==> src/rtl/bb_pkg.sv <==
// Shared types and sizing helpers for the black-box truth-table prober.
package bb_pkg;

   typedef enum logic [1:0] {
      IDLE  = 2'd0,
      DRIVE = 2'd1,
      FIN   = 2'd2
   } state_t;

   // Sizing for the default 3-input / 1-output configuration.
   localparam int N_IN_DEF  = 3;
   localparam int N_OUT_DEF = 1;
   localparam int NVEC      = 1 << N_IN_DEF;
   localparam int TBL_W     = N_OUT_DEF * NVEC;

   // Number of input vectors in a sweep.
   function automatic int nvec_f(input int n_in);
      return 1 << n_in;
   endfunction

   // Total truth-table width.
   function automatic int tbl_w_f(input int n_in, input int n_out);
      return n_out * (1 << n_in);
   endfunction

   // LSB position of the minterm-count field for output o.
   function automatic int cnt_off(input int o, input int n_in);
      return o * (n_in + 1);
   endfunction

endpackage

==> src/rtl/bb_prober_if.sv <==
// Handshake, black-box and result signals of the prober, grouped as one bundle.
interface bb_prober_if
   import bb_pkg::*;
#(
   parameter int N_IN  = 3,
   parameter int N_OUT = 1
);
   localparam int TW = tbl_w_f(N_IN, N_OUT);
   localparam int CW = N_IN + 1;

   logic                  start;
   logic                  abort;
   logic [TW-1:0]         expect_tbl;
   logic [N_OUT-1:0]      resp;
   logic [N_IN-1:0]       probe_vec;
   logic                  busy;
   logic                  done;
   logic                  result_valid;
   logic [TW-1:0]         truth_tbl;
   logic [N_OUT*CW-1:0]   ones_cnt;
   logic                  mismatch;
   logic [N_IN-1:0]       first_bad;

   // Prober side.
   modport master (
      input  start, abort, expect_tbl, resp,
      output probe_vec, busy, done, result_valid, truth_tbl, ones_cnt, mismatch, first_bad
   );

   // Environment side: issues requests, hosts the black box, reads results.
   modport slave (
      output start, abort, expect_tbl, resp,
      input  probe_vec, busy, done, result_valid, truth_tbl, ones_cnt, mismatch, first_bad
   );
endinterface

==> src/rtl/bb_settle_timer.sv <==
// Loadable down-counter that holds each probe vector for SETTLE extra cycles.
module bb_settle_timer #(
   parameter int SETTLE = 0
) (
   input  logic clk,
   input  logic rst_n,
   input  logic load_i,
   input  logic en_i,
   output logic zero_o
);
   localparam int W = (SETTLE > 0) ? $clog2(SETTLE + 1) : 1;
   localparam logic [W-1:0] RELOAD = W'(SETTLE);

   logic [W-1:0] cnt_q, cnt_d;

   // Next count: reload wins over decrement; never goes below zero.
   always_comb begin
      cnt_d = cnt_q;
      if (load_i) begin
         cnt_d = RELOAD;
      end else if (en_i && (cnt_q != '0)) begin
         cnt_d = cnt_q - W'(1);
      end
   end

   // Counter register.
   always_ff @(posedge clk or negedge rst_n) begin
      if (!rst_n) begin
         cnt_q <= '0;
      end else begin
         cnt_q <= cnt_d;
      end
   end

   assign zero_o = (cnt_q == '0);
endmodule

==> src/rtl/bb_prober.sv <==
// Sweeps every input pattern into a combinational black box, builds its truth
// table, counts minterms per output and compares against an expected table.
module bb_prober
   import bb_pkg::*;
#(
   parameter int N_IN   = 3,
   parameter int N_OUT  = 1,
   parameter int SETTLE = 0
) (
   input  logic         clk,
   input  logic         rst_n,
   bb_prober_if.master  bus
);
   localparam int NV = nvec_f(N_IN);
   localparam int TW = tbl_w_f(N_IN, N_OUT);
   localparam int CW = N_IN + 1;
   localparam logic [N_IN-1:0] LAST = N_IN'(NV - 1);

   state_t              state_q, state_d;
   logic [N_IN-1:0]     idx_q, idx_d;
   logic [N_IN-1:0]     first_bad_q, first_bad_d;
   logic                busy_q, busy_d;
   logic                done_q, done_d;
   logic                rv_q, rv_d;
   logic                mismatch_q, mismatch_d;
   logic                seen_q, seen_d;
   logic [TW-1:0]       truth_q, truth_d, truth_smp;
   logic [TW-1:0]       exp_q, exp_d;
   logic [N_OUT*CW-1:0] ones_q, ones_d, ones_smp;
   logic [N_OUT-1:0]    diff;

   logic accept, sample, last, tmr_load, tmr_en, tmr_zero;

   assign accept   = (state_q == IDLE)  && bus.start && !bus.abort;
   assign sample   = (state_q == DRIVE) && !bus.abort && tmr_zero;
   assign last     = (idx_q == LAST);
   assign tmr_load = accept || (sample && !last);
   assign tmr_en   = (state_q == DRIVE) && !bus.abort && !tmr_zero;

   bb_settle_timer #(.SETTLE(SETTLE)) u_timer (
      .clk    (clk),
      .rst_n  (rst_n),
      .load_i (tmr_load),
      .en_i   (tmr_en),
      .zero_o (tmr_zero)
   );

   // Per-output sample path: the table row with the current response merged
   // in, the incremented minterm count and the compare against the expected bit.
   // Rows are cleared at start and each bit is written once, so OR-merge suffices.
   generate
      for (genvar gi = 0; gi < N_OUT; gi++) begin : g_out
         logic [NV-1:0] exp_row, truth_row, hit;
         assign exp_row   = exp_q[gi*NV +: NV];
         assign truth_row = truth_q[gi*NV +: NV];
         assign hit       = NV'(bus.resp[gi]) << idx_q;
         assign truth_smp[gi*NV +: NV] = truth_row | hit;
         assign ones_smp[cnt_off(gi, N_IN) +: CW] =
            ones_q[cnt_off(gi, N_IN) +: CW] + CW'(bus.resp[gi]);
         assign diff[gi] = bus.resp[gi] ^ exp_row[idx_q];
      end
   endgenerate

   // State register.
   always_ff @(posedge clk or negedge rst_n) begin
      if (!rst_n) begin
         state_q <= IDLE;
      end else begin
         state_q <= state_d;
      end
   end

   // Next-state logic; abort always returns to IDLE.
   always_comb begin
      state_d = state_q;
      case (state_q)
         IDLE:    if (accept) state_d = DRIVE;
         DRIVE: begin
            if (bus.abort)          state_d = IDLE;
            else if (sample && last) state_d = FIN;
         end
         FIN:     state_d = IDLE;
         default: state_d = IDLE;
      endcase
   end

   // Output/datapath next values; every registered output reflects the state being entered.
   always_comb begin
      idx_d       = idx_q;
      first_bad_d = first_bad_q;
      busy_d      = busy_q;
      done_d      = 1'b0;
      rv_d        = rv_q;
      mismatch_d  = mismatch_q;
      seen_d      = seen_q;
      truth_d     = truth_q;
      exp_d       = exp_q;
      ones_d      = ones_q;
      case (state_q)
         IDLE: begin
            if (accept) begin
               idx_d       = '0;
               first_bad_d = '0;
               busy_d      = 1'b1;
               rv_d        = 1'b0;
               mismatch_d  = 1'b0;
               seen_d      = 1'b0;
               truth_d     = '0;
               ones_d      = '0;
               exp_d       = bus.expect_tbl;
            end
         end
         DRIVE: begin
            if (bus.abort) begin
               busy_d     = 1'b0;
               rv_d       = 1'b0;
               mismatch_d = 1'b0;
            end else if (sample) begin
               truth_d = truth_smp;
               ones_d  = ones_smp;
               if ((diff != '0) && !seen_q) begin
                  seen_d      = 1'b1;
                  first_bad_d = idx_q;
               end
               if (last) begin
                  busy_d     = 1'b0;
                  done_d     = 1'b1;
                  rv_d       = 1'b1;
                  mismatch_d = seen_q || (diff != '0);
               end else begin
                  idx_d = idx_q + N_IN'(1);
               end
            end
         end
         FIN: begin
            if (bus.abort) begin
               rv_d       = 1'b0;
               mismatch_d = 1'b0;
            end
         end
         default: ;
      endcase
   end

   // Datapath and output registers.
   always_ff @(posedge clk or negedge rst_n) begin
      if (!rst_n) begin
         idx_q       <= '0;
         first_bad_q <= '0;
         busy_q      <= 1'b0;
         done_q      <= 1'b0;
         rv_q        <= 1'b0;
         mismatch_q  <= 1'b0;
         seen_q      <= 1'b0;
         truth_q     <= '0;
         exp_q       <= '0;
         ones_q      <= '0;
      end else begin
         idx_q       <= idx_d;
         first_bad_q <= first_bad_d;
         busy_q      <= busy_d;
         done_q      <= done_d;
         rv_q        <= rv_d;
         mismatch_q  <= mismatch_d;
         seen_q      <= seen_d;
         truth_q     <= truth_d;
         exp_q       <= exp_d;
         ones_q      <= ones_d;
      end
   end

   assign bus.probe_vec    = idx_q;
   assign bus.busy         = busy_q;
   assign bus.done         = done_q;
   assign bus.result_valid = rv_q;
   assign bus.truth_tbl    = truth_q;
   assign bus.ones_cnt     = ones_q;
   assign bus.mismatch     = mismatch_q;
   assign bus.first_bad    = first_bad_q;
endmodule
==> src/flat_wrapper.sv <==
// flat-port wrapper written by rule: the top's interface ports become plain ports
module bb_prober_flat import bb_pkg::*;
#(
   parameter int N_IN   = 3,
   parameter int N_OUT  = 1,
   parameter int SETTLE = 0
)
  (clk, rst_n, bus_start, bus_abort, bus_expect_tbl, bus_resp, bus_probe_vec, bus_busy, bus_done, bus_result_valid, bus_truth_tbl, bus_ones_cnt, bus_mismatch, bus_first_bad);
  bb_prober_if #(.N_IN(N_IN), .N_OUT(N_OUT)) bus_i ();
  input  logic clk;
  input  logic rst_n;
  input wire logic [$bits(bus_i.start)-1:0] bus_start;
  input wire logic [$bits(bus_i.abort)-1:0] bus_abort;
  input wire logic [$bits(bus_i.expect_tbl)-1:0] bus_expect_tbl;
  input wire logic [$bits(bus_i.resp)-1:0] bus_resp;
  output wire logic [$bits(bus_i.probe_vec)-1:0] bus_probe_vec;
  output wire logic [$bits(bus_i.busy)-1:0] bus_busy;
  output wire logic [$bits(bus_i.done)-1:0] bus_done;
  output wire logic [$bits(bus_i.result_valid)-1:0] bus_result_valid;
  output wire logic [$bits(bus_i.truth_tbl)-1:0] bus_truth_tbl;
  output wire logic [$bits(bus_i.ones_cnt)-1:0] bus_ones_cnt;
  output wire logic [$bits(bus_i.mismatch)-1:0] bus_mismatch;
  output wire logic [$bits(bus_i.first_bad)-1:0] bus_first_bad;
  assign bus_i.start = bus_start;
  assign bus_i.abort = bus_abort;
  assign bus_i.expect_tbl = bus_expect_tbl;
  assign bus_i.resp = bus_resp;
  assign bus_probe_vec = bus_i.probe_vec;
  assign bus_busy = bus_i.busy;
  assign bus_done = bus_i.done;
  assign bus_result_valid = bus_i.result_valid;
  assign bus_truth_tbl = bus_i.truth_tbl;
  assign bus_ones_cnt = bus_i.ones_cnt;
  assign bus_mismatch = bus_i.mismatch;
  assign bus_first_bad = bus_i.first_bad;
  bb_prober #(.N_IN(N_IN), .N_OUT(N_OUT), .SETTLE(SETTLE)) u_core (.clk(clk), .rst_n(rst_n), .bus(bus_i));
endmodule
==> config.mk <==
export PLATFORM = ihp-sg13g2
export DESIGN_NAME = bb_prober_flat
export DESIGN_NICKNAME = d
export VERILOG_FILES = /design/src/rtl/bb_pkg.sv /design/src/rtl/bb_prober_if.sv /design/src/rtl/bb_settle_timer.sv /design/src/rtl/bb_prober.sv /design/src/flat_wrapper.sv
export SDC_FILE = /design/constraint.sdc
export NUM_CORES = 1
export LEC_CHECK = 0
export BUFFER_PORTS_ARGS = -buffer_cell sg13g2_buf_4
export CELL_PAD_IN_SITES_DETAIL_PLACEMENT = 0
export CELL_PAD_IN_SITES_GLOBAL_PLACEMENT = 2
export CORE_ASPECT_RATIO = 1.2
export CORE_MARGIN = 25
export CORE_UTILIZATION = 25
export DETAILED_ROUTE_END_ITERATION = 12
export GPL_TIMING_DRIVEN = 0
export PLACE_DENSITY = 0.71
export SYNTH_ARGS = -nofsm -noshare
export SYNTH_HDL_FRONTEND = slang
export SYNTH_SLANG_ARGS = --single-unit
==> constraint.sdc <==
create_clock -name clk -period 1.1 [get_ports clk]
set_input_delay 0.11 -clock clk [delete_from_list [all_inputs] [get_ports clk]]
set_output_delay 0.11 -clock clk [all_outputs]
set_load 0.01 [all_outputs]
## Word level (Yosys, flattened, before mapping)

Index checks and enable logic that the tools add are counted.
W data, S select, Z words.

- Register bits after elaboration: 34
- Bits in latches: 0
- RAM bits: 0
- Memory bits (read-only): 0
- Input port bits: 13
- Output and inout bits: 22
- Logic and storage cells: 105
- Memories: 0

- Add/sub/neg operators: 3
- $mul: 0
- Div/mod/pow operators: 0
- Magnitude comparators: 1
- Eq/ne operators: 12
- Shift operators: 1
- Muxes and demuxes: 48
- Bitwise logic cells: 3
- Reduce and logical (&&, ||, !) cells: 25

Operators by type and width:

| kind | number |
|---|---|
| $mux W8 | 3 |
| $mux W1 | 22 |
| $mux W3 | 7 |
| $pmux W8 S2 | 1 |
| $reduce_and A5 Y1 | 3 |
| $mux W4 | 3 |
| $pmux W3 S2 | 2 |
| $logic_and A1 B1 Y1 | 9 |
| $ne A2 B2 Y1 const B | 4 |
| $or A8 B8 Y8 | 1 |
| $pmux W4 S2 | 1 |
| $reduce_and A4 Y1 | 2 |
| $shl A1 B3 Y8 | 1 |
| $mux W2 | 3 |
| $ne A3 B2 Y1 const B | 2 |
| $pmux W1 S3 | 2 |
| $add A4 B1 Y4 | 1 |
| $lt A3 B4 Y1 const B | 1 |
| $ne A2 B1 Y1 const B | 2 |
| $pmux W1 S2 | 2 |
| $pmux W2 S2 | 1 |
| $reduce_and A2 Y1 | 2 |
| $reduce_bool A2 Y1 | 2 |
| $add A3 B1 Y3 const B | 1 |
| 12 further kinds | 15 |

## Logic depth before layout (Yosys ltp)

Gate-level depths: netlist of run 1.

- Depth after elaboration: 8
- Gate-level depth with buffers: 6
- Gate-level depth less buffers: 5

## Hierarchy

From an unflattened synthesis of run 1, not the netlist that was laid out.

- Cell total of the unflattened synthesis: 150
- Area, all modules: 2906.5 sq um

Modules (own cells, without submodules):

| module | instances | cells an instance | area an instance (sq um) | sequential area each (sq um) |
|---|---|---|---|---|
| bb_prober | 1 | 147 | 2830.3 | 1616.6 |
| bb_settle_timer | 1 | 3 | 76.2 | 49.0 |

## Worst setup path after synthesis of run 1

OpenSTA, ideal clock, no wires.

- Kind: reg2reg
- Start point: register u_core.idx_q[0] (netlist: u_core.bus.probe_vec[0])
- End point: register u_core.first_bad_q[2] (netlist: u_core.bus.first_bad[2])
- Setup time: 0.122 ns
- Arrival time: 1.050 ns
- Slack: -0.071 ns
- Cell stages (with the launch flop): 6
- Clock period less this slack: 1.171 ns
- Cell sequence: dfrbpq_1 > mux2_1 > mux4_1 > mux2_1 > and2_1 > mux2_1

- Word-level cells in the longest chain between the ends: 6

Ends and longest elaborated chain:

| element | RTL line | text |
|---|---|---|
| start: declaration | bb_prober.sv:20 | `logic [N_IN-1:0] idx_q, idx_d;` |
| start signal: assignment | bb_prober.sv:159 | `idx_q <= idx_d;` |
| $bmux W1 S3 | bb_prober.sv:60 | `assign diff[gi] = bus.resp[gi] ^ exp_row[idx_q];` |
| $mux W1 (implied by the code) | bb_prober.sv:60 |  |
| $xor A1 B1 Y1 | bb_prober.sv:60 |  |
| $logic_and A1 B1 Y1 | bb_prober.sv:121 | `if ((diff != '0) && !seen_q) begin` |
| $ne A2 B2 Y1 (no source line) | - |  |
| $reduce_and A5 Y1 (no source line) | - |  |
| end signal: assignment | bb_prober.sv:160 | `first_bad_q <= first_bad_d;` |
| end: declaration | bb_prober.sv:21 | `logic [N_IN-1:0] first_bad_q, first_bad_d;` |

Every way passes these cells. The select of a mux whose other input is x is not followed.
A chain may end at the register's enable or synchronous reset.

## Worst setup path in the final report of run 1

Same ends and word-level chain as after synthesis.

==> results.md, run 1 <==
- The flow ran to the end, but the final reports show violations.
- The final reports fail on setup timing.
- The count of buffers from port buffering is 33.
- The count of state elements after synthesis is 34.
- The first detailed-routing pass ran for 4 iterations.
- The share of total power dissipated in combinational logic is 0.196.
- The area of the mapped netlist is 3005 µm².
- The actual transition at the worst max-transition pin is 0.2404 ns.
- For this design the total switching power over the nets is roughly 0.65 mW.
- The overall routing resource usage is 0.03879.
- When the netlist entered floorplanning its net count stood at ~170.
- The well tap count is 0.
- The level count of the clock H-tree is 3.
- The die outline area is 25,530 µm².
- The share of total power dissipated in the clock network is 0.195.
- The total area inside the core boundary comes to around 12,000 µm².
- The path class of the tightest hold or removal check is input pin to flip-flop.
- The last element of the critical path is u_core.bus.first_bad[2]$_DFFE_PN0P_.
- The total placed cells including tap cells is between 200 and 250.
- The count of warnings emitted by yosys is 1.
- The area growth from synthesis to final layout is 36.23%.
- The share of synthesized area in the top cell type comes to 0.5543.
- The share of total power in sequential cells is 0.609.
- Static timing analysis puts the maximum clock frequency at between 0.8 and 0.9 GHz.
- In the post-route analysis, the smallest setup slack over all paths is -0.06872 ns.
- For this block, the routed nets add up to a little under 7 mm of wire.
- The pre-CTS worst setup slack is -0.4127 ns.
- The number of rows created at floorplan is 31.
- Setup repair after global routing could not meet its margin everywhere.
- The headroom to the max-slew limit is 0.9041.
- The number of max-cap violations is 0.
- The overall overflow remaining after global route is 0.
- The register area share after synthesis is 0.5543.
- The half-perimeter wire length of the detailed placement result is 5.010 mm.
- The cell chosen for the clock root is sg13g2_buf_4.
- The most common cell after layout, fill and taps aside is sg13g2_buf_4.
- The routed length per placed instance is approximately 28 µm.
- The chip height is 170.1 µm.
- The biggest area contributor in the post-synthesis netlist is sg13g2_dfrbpq_1.
- The clock-pin slew reported for the worst setup and hold paths after clock tree synthesis is roughly 0.040 ns.
- Entering global routing, the biggest net connects 9 pins.
- Dividing total power by cell area gives a power density of around 800 nW/µm².
- Counting every instance in the synthesized netlist gives 161.
- The internal portion of the total power is about 2.6 mW.
- For flop-to-flop paths, the worst setup slack is -0.07 ns.
- Counting the buffers created by CTS gives 9.
- The final critical-path required period is 1.169 ns.
- Routability-driven placement finished with a final weighted congestion of roughly 0.49.
- The detail route stage leaves a number of antenna-violating nets equal to 0.
- The mean post-synth cell area is 18.66 µm².
- Of the cells placed in the final design, the portion with a size suffix greater than 1 is 0.2898.
- The post-route clock skew is between 0.004 and 0.005 ns.
- The source-to-sink clock delay at the later pin of the worst-skew pair is between 0.2 and 0.25 ns.
- The layout filler cell count is between 700 and 800.
- In this run, distinct cell masters in the synthesized netlist total 27.
- The total DRC errors in the routed layout is 0.
- Counting along the longest clock path gives a buffer depth of 2.
- The number of hold violations in the final report was 0.
- Across the VDD grid, the largest voltage drop is around 8 mV.
- The critical path starts at u_core.bus.probe_vec[0]$_DFFE_PN0P_.
- The switching fraction of total power is 0.2021.
- The clock drives 34 sinks.
- The end of the worst register-to-register path is u_core.bus.first_bad[2]$_DFFE_PN0P_.
- STA classifies the critical path startpoint as a flip-flop.
- The mean number of vias per cell is roughly 5.7.
- The cell area reported after detailed placement is between 3000 and 4000 µm².
- The die extent in x is ~150 µm.
- The finished cells cover 4093 µm².
- The number of ports placed on the die boundary is 35.
- The max-fanout violation count is 0.
- Excluding fillers, the count of instances in the completed layout stands at 245.
- The number of nets in the layout is roughly 250.
- The worst setup path is captured at a flip-flop.
- The via count of the first global-routing pass is about 1.5k.
- The part of the cycle the worst path needs is 1.062.
- The cell count of the worst reg-to-reg path is 5.
- The number of failing setup endpoints in the final timing report is 4.
- The critical path required time is approximately 1.2 ns.
- The largest fanout of any net on the critical path is 4.
- The number of antenna diodes in the final layout is 0.
- The count of vias placed by the detailed router is about 1.4k.
- The analysis attributes to cell leakage a power of ~490 nW.
- In the layout the commonest cells are sg13g2_buf_4 (44), sg13g2_dfrbpq_1 (30), sg13g2_buf_1 (28).
- The setup TNS after final layout is -0.1706 ns.
- The TritonCTS clock tree is done.
- In this run, post-CTS hold repair placed 0 buffers.
- The startpoint identified for the worst register-to-register timing path is u_core.bus.probe_vec[0]$_DFFE_PN0P_.
- The starting density of the core is 0.2581.
- The number of antenna violations at the first check in global routing is 0.
- The number of max-slew violations in the final report was 0.
- The first global-routing pass estimated 10.25 mm of wire.
- The initial DRC count is 63.
- Data on the critical path arrives at its endpoint at between 1 and 1.5 ns.
- The path type of the worst setup path is flip-flop to flip-flop.
- In the post-synthesis netlist, the biggest area contributors are sg13g2_dfrbpq_1 (55%), sg13g2_mux2_1 (9.1%), sg13g2_o21ai_1 (4.5%).
metrics by stage:
stage | hold slack (ns) | util | power (mW)
3_5_place_dp | 0.2552 | 0.3068 | 2.492
3_3_place_gp | 0.2612 | 0.2994 | 2.469
4_1_cts | 0.009139 | 0.3368 | 3.175
5_1_grt | 0.01191 | 0.3516 | 3.362
6_report | 0.02107 | 0.3516 | 3.210
2_1_floorplan | 0.2070 | - | 2.247
cell families after synthesis:
family | share of synthesized area
mux | 0.1033
buf+inv | 0.03502
flops | 0.5543
simple gates | 0.2053
compound gates | 0.07790
xor+xnor | 0.02415
critical path: stages, from the launching register on:
cell and delay [ns]:
sg13g2_dfrbpq_2 0.22, sg13g2_mux2_1 0.18, sg13g2_mux4_1 0.23, sg13g2_mux2_1 0.16, sg13g2_and2_2 0.12, sg13g2_mux2_1 0.15
power groups by stage:
stage	Sequential (mW)	Clock, mW	Combinational, mW
after floorplan	1.97	0	0.277
after global placement	1.97	0	0.497
after detailed placement	1.98	0	0.515
after CTS	1.96	0.643	0.573
after global routing	1.97	0.698	0.692
final	1.95	0.627	0.629
registers in the layout, indices dropped and copies added (netlist names):
name                     flops
u_core.bus.first_bad         3
u_core.bus.busy              1
u_core.bus.mismatch          1
u_core.state_q               2
u_core.bus.result_valid      1
u_core.u_timer.cnt_q         1
u_core.seen_q                1
u_core.bus.truth_tbl         8
u_core.bus.done              1
u_core.bus.ones_cnt          4
u_core.exp_q                 8
u_core.bus.probe_vec         3
per-layer routing:
layer	global-route usage	up-vias	wire (µm)
Metal4	0.001986	0	151
Metal5	0	-	0
Metal3	0.05853	15	2853
Metal2	0.09913	631	3766
Metal1	-	752	-
cell usage after synthesis:
cell type	number
sg13g2_xnor2_1	3
sg13g2_nor4_1	4
sg13g2_nand3_1	6
sg13g2_buf_2	3
sg13g2_or4_1	1
sg13g2_a21o_1	2
sg13g2_nand2b_1	10
sg13g2_or2_1	2
sg13g2_nor2_2	1
sg13g2_nand3b_1	2
sg13g2_buf_8	1
sg13g2_nand4_1	4
sg13g2_o21ai_1	15
sg13g2_nor2_1	11
sg13g2_inv_1	6
sg13g2_buf_1	3
sg13g2_and2_1	4
sg13g2_mux2_1	15
sg13g2_nor2b_1	3
sg13g2_mux4_1	1
sg13g2_xor2_1	2
sg13g2_and3_1	1
sg13g2_nor4_2	1
sg13g2_nor3_1	4
sg13g2_a21oi_1	8
sg13g2_nand2_1	14
sg13g2_dfrbpq_1	34
final cells by class:
type,count,area [µm²],share of cell area
clock inverter,6,32.66,0.007979
timing repair buffer,69,834.6,0.2039
buffer,7,103.4,0.02527
sequential,34,1673,0.4087
clock buffer,9,130.6,0.03191
multi-input combinational,114,1286,0.3143
inverter,6,32.66,0.007979
worst min path at each step:
stage,from,to,slack (ns),cells after the start
final,bus_abort,u_core.bus.busy$_DFFE_PN0P_,0.02,2
after detailed placement,bus_abort,u_core.bus.busy$_DFFE_PN0P_,0.26,2
after global placement,bus_abort,u_core.state_q[1]$_DFFE_PN0P_,0.26,2
after floorplan,rst_n,u_core.bus.busy$_DFFE_PN0P_,0.21,0
after CTS,bus_abort,u_core.bus.busy$_DFFE_PN0P_,0.009,2
after global routing,bus_abort,u_core.bus.busy$_DFFE_PN0P_,0.01,2
repair_timing:
item,in CTS,in global routing
pin swaps,4,8
setup endpoints to repair,25,15
hold endpoints to repair,0,0
setup buffers,15,9
gates resized for setup,16,12
Power figures use the tool's default switching activity.
==> run 2, diff against run 1 <==
- CORE_UTILIZATION: 25 -> 33
- PLACE_DENSITY: 0.71 -> 0.75
==> run 2 against run 1 <==
The run still ends with setup timing unresolved. Count of clock-buffer cells in the layout unchanged. Register-to-register slack barely moved. Final area increased by 0.75%. Combinational power is 1% higher. Die area decreased by 17%. Total power increased by 0.37%. Non-clock buffer count unchanged. Clock skew barely moved. Clock power about the same. Core utilization increased by 12 points. Flip-flop and latch count unchanged. Critical endpoint unchanged. Largest cell class unchanged. Highest routed layer unchanged.
==> results.md, run 2 (synthesis gave the netlist of run 1 again) <==
- The largest net degree at the start of global routing is 9 (unchanged).
- The routed length per placed instance came to 28.15 µm (+1.9%).
- The leakage power figure is 319.9 nW (-35%).
- The share of layout cells above drive strength 1 is 0.2816 (-0.008163).
- The critical path required time is 1.20 ns (-0.02 ns).
- The number of antenna violations at the first check in global routing came to 0 (unchanged).
- The number of max-slew violations in the final report is 0 (unchanged).
- The level count of the clock H-tree was 3 (unchanged).
- The final non-filler cell area is 4124 µm² (+0.75%).
- The actual transition at the worst max-transition pin was 0.2463 ns (+0.005845 ns).
- The area growth from synthesis to final layout is 37.26%.
- The power density over the cells is 781.1 nW/µm² (-0.38%).
- The overall overflow remaining after global route is 0 (unchanged).
- The maximum clock insertion buffer count is 2 (unchanged).
- The hold path depth came to 3 (+1).
- Setup repair after global routing could not meet its margin everywhere.
- The first-pass iteration count of the detailed router is 4 (unchanged).
- The post-route clock skew came to 0.004628 ns (+0.0001363 ns).
- The number of nets in the layout is 254 (unchanged).
- The via count of the first global-routing pass is 1,526 (+1.5%).
- The mean number of vias per cell is 5.873 (+2.9%).
- The min-delay analysis places its worst path in the category input pin to flip-flop.
- The number of max-cap violations is 0 (unchanged).
- The delay of the slowest critical-path stage is 0.24 ns (about the same).
- The half-perimeter wire length of the detailed placement result is 5.010 mm (unchanged).
- The well tap count was 0 (unchanged).
- The cell area reported after detailed placement is 3573 µm² (unchanged).
- The chip height is 154.5 µm (-9.2%).
- The core box area was 8818 µm² (-24%).
- The total DRC errors in the routed layout was 0 (unchanged).
- The buffer and inverter count on the worst path was 0 (unchanged).
- The worst voltage drop across the vdd grid is 10.43 mV (+33%).
- The number of rows created at floorplan is 27 (-13%).
- The top cell types in the final layout, fill and taps aside, are sg13g2_buf_4 (43), sg13g2_dfrbpq_1 (30), sg13g2_buf_1 (29).
- The max-fanout violation count came to 0 (unchanged).
- The slowest stage of the critical path is the sg13g2_mux4_1 cell.
- The maximum clock rate is 0.8456 GHz (-1.2%).
- The overall routed net length is 6.897 mm (+1.9%).
- The path type of the worst setup path is flip-flop to flip-flop.
- The count of buffers from port buffering is 33 (unchanged).
- The flow ran to the end, but the final reports show violations.
- The headroom to the max-slew limit is 0.9018 (-0.002331).
- The post-layout worst setup margin was -0.08260 ns (-0.01389 ns).
- The number of hold buffers added after CTS is 0 (unchanged).
- The initial DRC count is 89 (+41%).
- The starting density of the core is 0.3407 (+0.08268).
- The number of logic stages on the critical path including buffering is 5 (unchanged).
- The largest delay contributor family on the critical path is multiplexers.
- The clock-pin slew reported for the worst setup and hold paths after clock tree synthesis was 0.04 ns (about the same).
- The checks that failed: setup timing.
- The remaining antenna violation count after routing is 0 (unchanged).
- The kind of capture point of the worst setup path is a flip-flop.
- The largest fanout of any net on the critical path was 5 (+1).
- The source-to-sink clock delay at the later pin of the worst-skew pair was 0.22 ns (about the same).
- The first-pass GRT wire length came to 10.62 mm (+3.7%).
- The cell chosen for the clock root is sg13g2_buf_4.
- The antenna diode count is 0 (unchanged).
- The number of hold violations in the final report was 0 (unchanged).
- The number of failing setup endpoints in the final timing report came to 6 (+2).
- The TritonCTS clock tree is done.
- The overall routing resource usage is 0.04604 (+0.007242).
- The number of clock buffers inserted by TritonCTS is 9 (unchanged).
- The worst endpoint data arrival time came to 1.29 ns (about the same).
- The die outline area is 21,190 µm² (-17%).
- The CTS sink count is 34 (unchanged).
- The final critical-path required period is 1.183 ns (+0.01389 ns).
- The final standard cell utilization of the core is 0.4677 (+0.1161).
- The cell count of the worst reg-to-reg path was 5 (unchanged).
- The total power draw is 3.222 mW (+0.37%).
- The count of vias placed by the detailed router is 1,439 (+2.9%).
- The weighted congestion at the end of routability-driven global placement is 0.4770 (-3.0%).
- Traced cell by cell, the critical path runs through mux2_1, mux4_1, mux2_1, and2_2, mux2_1.
- The most numerous cell type found on the critical path is sg13g2_mux2_1.
- Leaving out fill and tap cells, the most frequent cell in the layout is sg13g2_buf_4.
- The number of ports placed on the die boundary is 35 (unchanged).
- The category of the worst setup path launch point is a flip-flop.
- The part of the cycle the worst path needs is 1.075 (+0.01262).
- The die extent in x is 137.1 µm (-8.6%).
## run 2: cell types whose count changed in the layout (fill, tap and decap cells not counted), moves of 2 or more
cell and change:
sg13g2_buf_2 -3, sg13g2_nand2b_1 +2, sg13g2_buf_8 +3, sg13g2_nand2b_2 -2
## run 2: worst paths after layout
path,from,to,slack [ns]
setup / recovery,u_core.bus.probe_vec[0]$_DFFE_PN0P_,u_core.bus.first_bad[2]$_DFFE_PN0P_,-0.08
hold / removal,bus_abort,u_core.bus.result_valid$_DFFE_PN0P_,0.07
setup reg to reg,u_core.bus.probe_vec[0]$_DFFE_PN0P_,u_core.bus.first_bad[2]$_DFFE_PN0P_,-0.08
hold reg to reg,u_core.bus.truth_tbl[6]$_DFFE_PN0P_,u_core.bus.truth_tbl[6]$_DFFE_PN0P_,0.29
max in group asynchronous,rst_n,u_core.exp_q[5]$_DFFE_PN0P_,0.23
min in group asynchronous,rst_n,u_core.u_timer.cnt_q$_DFFE_PN0P_,0.29
## run 2: layout make-up
| cell class | instances | area (µm²) |
|---|---|---|
| Inverter | 6 | 32.66 |
| Clock inverter | 6 | 32.66 |
| Clock buffer | 9 | 130.6 |
| Fill cell | 529 | 4694 |
| Timing Repair Buffer | 69 | 872.7 |
| Buffer | 7 | 101.6 |
| Multi-Input combinational cell | 114 | 1281 |
| Sequential cell | 34 | 1673 |
## run 2: what timing repair did
action                     4_1_cts  5_1_grt
pin swaps                        9        8
setup endpoints to repair       24       19
gates resized for setup         15       13
setup buffers                   18        7
## run 2: worst reg2reg max path, stage by stage, from the launching register on
cell and delay [ns]:
sg13g2_dfrbpq_2 0.23, sg13g2_mux2_1 0.17, sg13g2_mux4_1 0.24, sg13g2_mux2_1 0.16, sg13g2_and2_2 0.11, sg13g2_mux2_1 0.15
## run 2: per-stage QoR
step | setup TNS [ns] | std cells | hold WS, ns | setup slack, ns
floorplan | -0.02319 | 161 | 0.2070 | -0.02319
global placement | -2.129 | 194 | 0.2582 | -0.2059
detailed placement | -5.841 | 206 | 0.2816 | -0.2938
CTS | -0.1896 | 239 | 0.06151 | -0.07304
global route | -1.140 | 245 | 0.04658 | -0.1380
finish | -0.2874 | 245 | 0.07034 | -0.08260
## run 2: power breakdown
part / total [mW] / switching, mW / internal (mW)
sequential: 1.96 / 0.0799 / 1.88
clock: 0.627 / 0.311 / 0.316
combinational: 0.635 / 0.270 / 0.365
## run 2: metal layers
layer	GRT usage	routed length, µm
Metal5	0	0
Metal4	0	94
Metal3	0.06807	2891
Metal2	0.1228	3910
==> run 3, diff against run 2 <==
- CELL_PAD_IN_SITES_DETAIL_PLACEMENT: 0 -> not set
- CELL_PAD_IN_SITES_GLOBAL_PLACEMENT: 2 -> not set
- CORE_UTILIZATION: 33 -> 49
==> run 3 against run 2 <==
The run still ends with setup timing unresolved. First-iteration DRC count is 4.5% lower. Non-clock buffer count up 7. Sequential power about the same. Maximum frequency decreased by 1.3%. Critical path type unchanged. Critical endpoint unchanged. Largest power group unchanged.
==> results.md, run 3 (synthesis gave the netlist of run 1 again) <==
- The flow ran to the end, but the final reports show violations.
- The checks that failed: setup timing.
- The number of max-cap violations is 0 (unchanged).
- The headroom to the max-slew limit is 0.9052 (+0.003423).
- The worst endpoint data arrival time is 1.31 ns (+0.02 ns).
- The maximum clock insertion buffer count is 2 (unchanged).
- The largest fanout of any net on the critical path was 6 (+1).
- The mean number of vias per cell came to 6.135 (+4.5%).
- The multi-input gate area in the final layout is 1279 µm² (-0.14%).
- The final critical-path required period came to 1.198 ns (+0.01564 ns).
- The first-pass GRT wire length is 10.12 mm (-4.7%).
- The number of clock buffers inserted by TritonCTS is 9 (unchanged).
- The actual transition at the worst max-transition pin was 0.2377 ns (-0.008581 ns).
- The slowest stage of the critical path belongs to the cell sg13g2_dfrbpq_2.
- The most common cell after layout, fill and taps aside is sg13g2_buf_4.
- The power density over the cells is 779.8 nW/µm² (-0.17%).
- The category of the worst setup path launch point is a flip-flop.
- The count of buffers from port buffering is 33 (unchanged).
- The area of all sequential standard cells is 1673 µm² (unchanged).
- The part of the cycle the worst path needs is 1.089 (+0.01422).
- The path type of the worst setup path is flip-flop to flip-flop.
- The number of hold buffers added after CTS came to 0 (unchanged).
- The total placed cells including tap cells is 206 (unchanged).
- The total power draw came to 3.219 mW (about the same).
- The routed length per placed instance is 27.63 µm (-1.9%).
- The overall routed net length is 6.962 mm (+0.94%).
- The total DRC errors in the routed layout is 0 (unchanged).
- The source-to-sink clock delay at the later pin of the worst-skew pair is 0.23 ns (about the same).
- The number of nets in the layout was 261 (+2.8%).
- In the layout the commonest cells are sg13g2_buf_4 (45), sg13g2_buf_1 (35), sg13g2_dfrbpq_1 (30).
- The count of vias placed by the detailed router is 1,546 (+7.4%).
- The final standard cell utilization of the core is 0.6987 (+0.2310).
- The via count of the first global-routing pass came to 1,484 (-2.8%).
- The number of failing setup endpoints in the final timing report is 8 (+2).
- The level count of the clock H-tree is 3 (unchanged).
- The cell area reported after detailed placement came to 3573 µm² (unchanged).
- The area growth from synthesis to final layout is 37.38% (about the same).
- The delay of the slowest critical-path stage is 0.24 ns (about the same).
- The remaining antenna violation count after routing was 0 (unchanged).
- The CTS sink count is 34 (unchanged).
- The number of hold violations in the final report is 0 (unchanged).
- The critical path goes through mux2_1, mux4_1, mux2_1, and2_2, mux2_1.
- The overall overflow remaining after global route is 0 (unchanged).
- The cell count of the worst reg-to-reg path is 5 (unchanged).
- The last element of the critical path is u_core.bus.first_bad[2]$_DFFE_PN0P_.
- The antenna diode count came to 0 (unchanged).
- The weighted congestion at the end of routability-driven global placement is 0.5099 (+6.9%).
- The number of antenna violations at the first check in global routing is 0 (unchanged).
- The core box area is 5908 µm² (-33%).
- The final non-filler cell area is 4128 µm² (about the same).
- The tree is rooted in a sg13g2_buf_4.
- The number of max-slew violations in the final report is 0 (unchanged).
- The number of rows created at floorplan came to 22 (-19%).
- Setup repair after global routing could not meet its margin everywhere.
- The well tap count is 0 (unchanged).
- The Metal4 track demand over resource in global routing came to 0.001158 (+0.001158).
- Grouping stages by cell kind, the critical path spends the most delay in multiplexers.
- The layout filler cell count was 269 (-49%).
- The Metal3 global-route usage is 0.08263 (+0.01456).
- The most critical setup path has its startpoint at u_core.bus.probe_vec[0]$_DFFE_PN0P_.
- The kind of path behind the tightest hold check is input pin to flip-flop.
- The worst voltage drop across the vdd grid came to 15.14 mV (+45%).
- The buffer and inverter count on the worst path was 0 (unchanged).
- The TritonCTS clock tree is done.
- The die extent in x is 121.5 µm (-11%).
- The Metal2 capacity usage during global routing is 0.1566 (+0.03378).
- After global routing, the most crowded layer is Metal2.
- The post-layout worst setup margin came to -0.09825 ns (-0.01564 ns).
- The starting density of the core is 0.5086 (+0.1679).
- The first-pass iteration count of the detailed router is 4 (unchanged).
- The count of non-filler cells in the finished layout is 252 (+2.9%).
- The worst reg2reg path startpoint is u_core.bus.probe_vec[0]$_DFFE_PN0P_.
- The number of ports placed on the die boundary is 35 (unchanged).
- The most common cell type on the critical path is sg13g2_mux2_1.
- The post-route clock skew is 0.006155 ns (+0.001527 ns).
- The critical path required time was 1.21 ns (about the same).
- The die outline area is 16,500 µm² (-22%).
- The worst hold slack is 0.02551 ns (-0.04483 ns).
- The clock-pin slew reported for the worst setup and hold paths after clock tree synthesis is 0.04 ns (about the same).
- The overall routing resource usage came to 0.05785 (+0.01181).
- The leakage power figure is 145.2 nW (-55%).
- The maximum clock rate was 0.8346 GHz (-1.3%).
- The largest net degree at the start of global routing is 9 (unchanged).
- The kind of capture point of the worst setup path is a flip-flop.
- The share of layout cells above drive strength 1 is 0.2778 (-0.003855).
- The chip height is 135.8 µm (-12%).
- The minimum setup slack among reg-to-reg paths is -0.1 ns (-0.02 ns).
- The end of the worst register-to-register path is u_core.bus.first_bad[2]$_DFFE_PN0P_.
- The initial DRC count was 85 (-4.5%).
- The half-perimeter wire length of the detailed placement result is 4.675 mm (-6.7%).
- The number of logic stages on the critical path including buffering is 5 (unchanged).
- The max-fanout violation count is 0 (unchanged).
-- run 3: repair_timing --
item | CTS | global route
resized for setup | 14 | 14
setup buffers | 18 | 13
pin swaps | 6 | 11
gates cloned | 0 | 0
setup endpoints to repair | 24 | 21
-- run 3: area by class of cell --
cell class | count | area share
Buffer | 7 | 0.02154
Timing Repair Buffer | 76 | 0.2158
Inverter | 6 | 0.007912
Sequential cell | 34 | 0.4053
Clock buffer | 9 | 0.03165
Clock inverter | 6 | 0.007912
Multi-Input combinational cell | 114 | 0.3099
-- run 3: worst register-to-register path, stage delays in order, from the launching register on --
cell	delay, ns
sg13g2_dfrbpq_2	0.24
sg13g2_mux2_1	0.18
sg13g2_mux4_1	0.24
sg13g2_mux2_1	0.16
sg13g2_and2_2	0.12
sg13g2_mux2_1	0.16
-- run 3: metal layers --
metal / part of all wire / wire [µm]
Metal5: 0.00072 / 5
Metal4: 0.046 / 320
Metal3: 0.41 / 2889
Metal2: 0.54 / 3747
-- run 3: per-stage QoR --
stage	setup slack [ns]	TNS (ns)
detailed placement	-0.3823	-5.119
floorplan	-0.02319	-0.02319
global placement	-0.1290	-1.081
finish	-0.09825	-0.4517
CTS	-0.07379	-0.2299
global route	-0.1342	-0.9717
-- run 3: worst min-delay path by stage --
stage / startpoint / end / slack, ns / cells after the start
global route: bus_abort / u_core.bus.busy$_DFFE_PN0P_ / 0.02 / 2
floorplan: rst_n / u_core.bus.busy$_DFFE_PN0P_ / 0.21 / 0
detailed placement: bus_abort / u_core.bus.busy$_DFFE_PN0P_ / 0.27 / 2
global placement: bus_abort / u_core.state_q[1]$_DFFE_PN0P_ / 0.26 / 2
finish: bus_abort / u_core.bus.busy$_DFFE_PN0P_ / 0.03 / 2
CTS: bus_abort / u_core.bus.busy$_DFFE_PN0P_ / 0.02 / 2
-- run 3: power by group --
group | switching (mW) | internal, mW
logic | 0.279 | 0.361
clock network | 0.300 | 0.316
registers | 0.0837 | 1.88
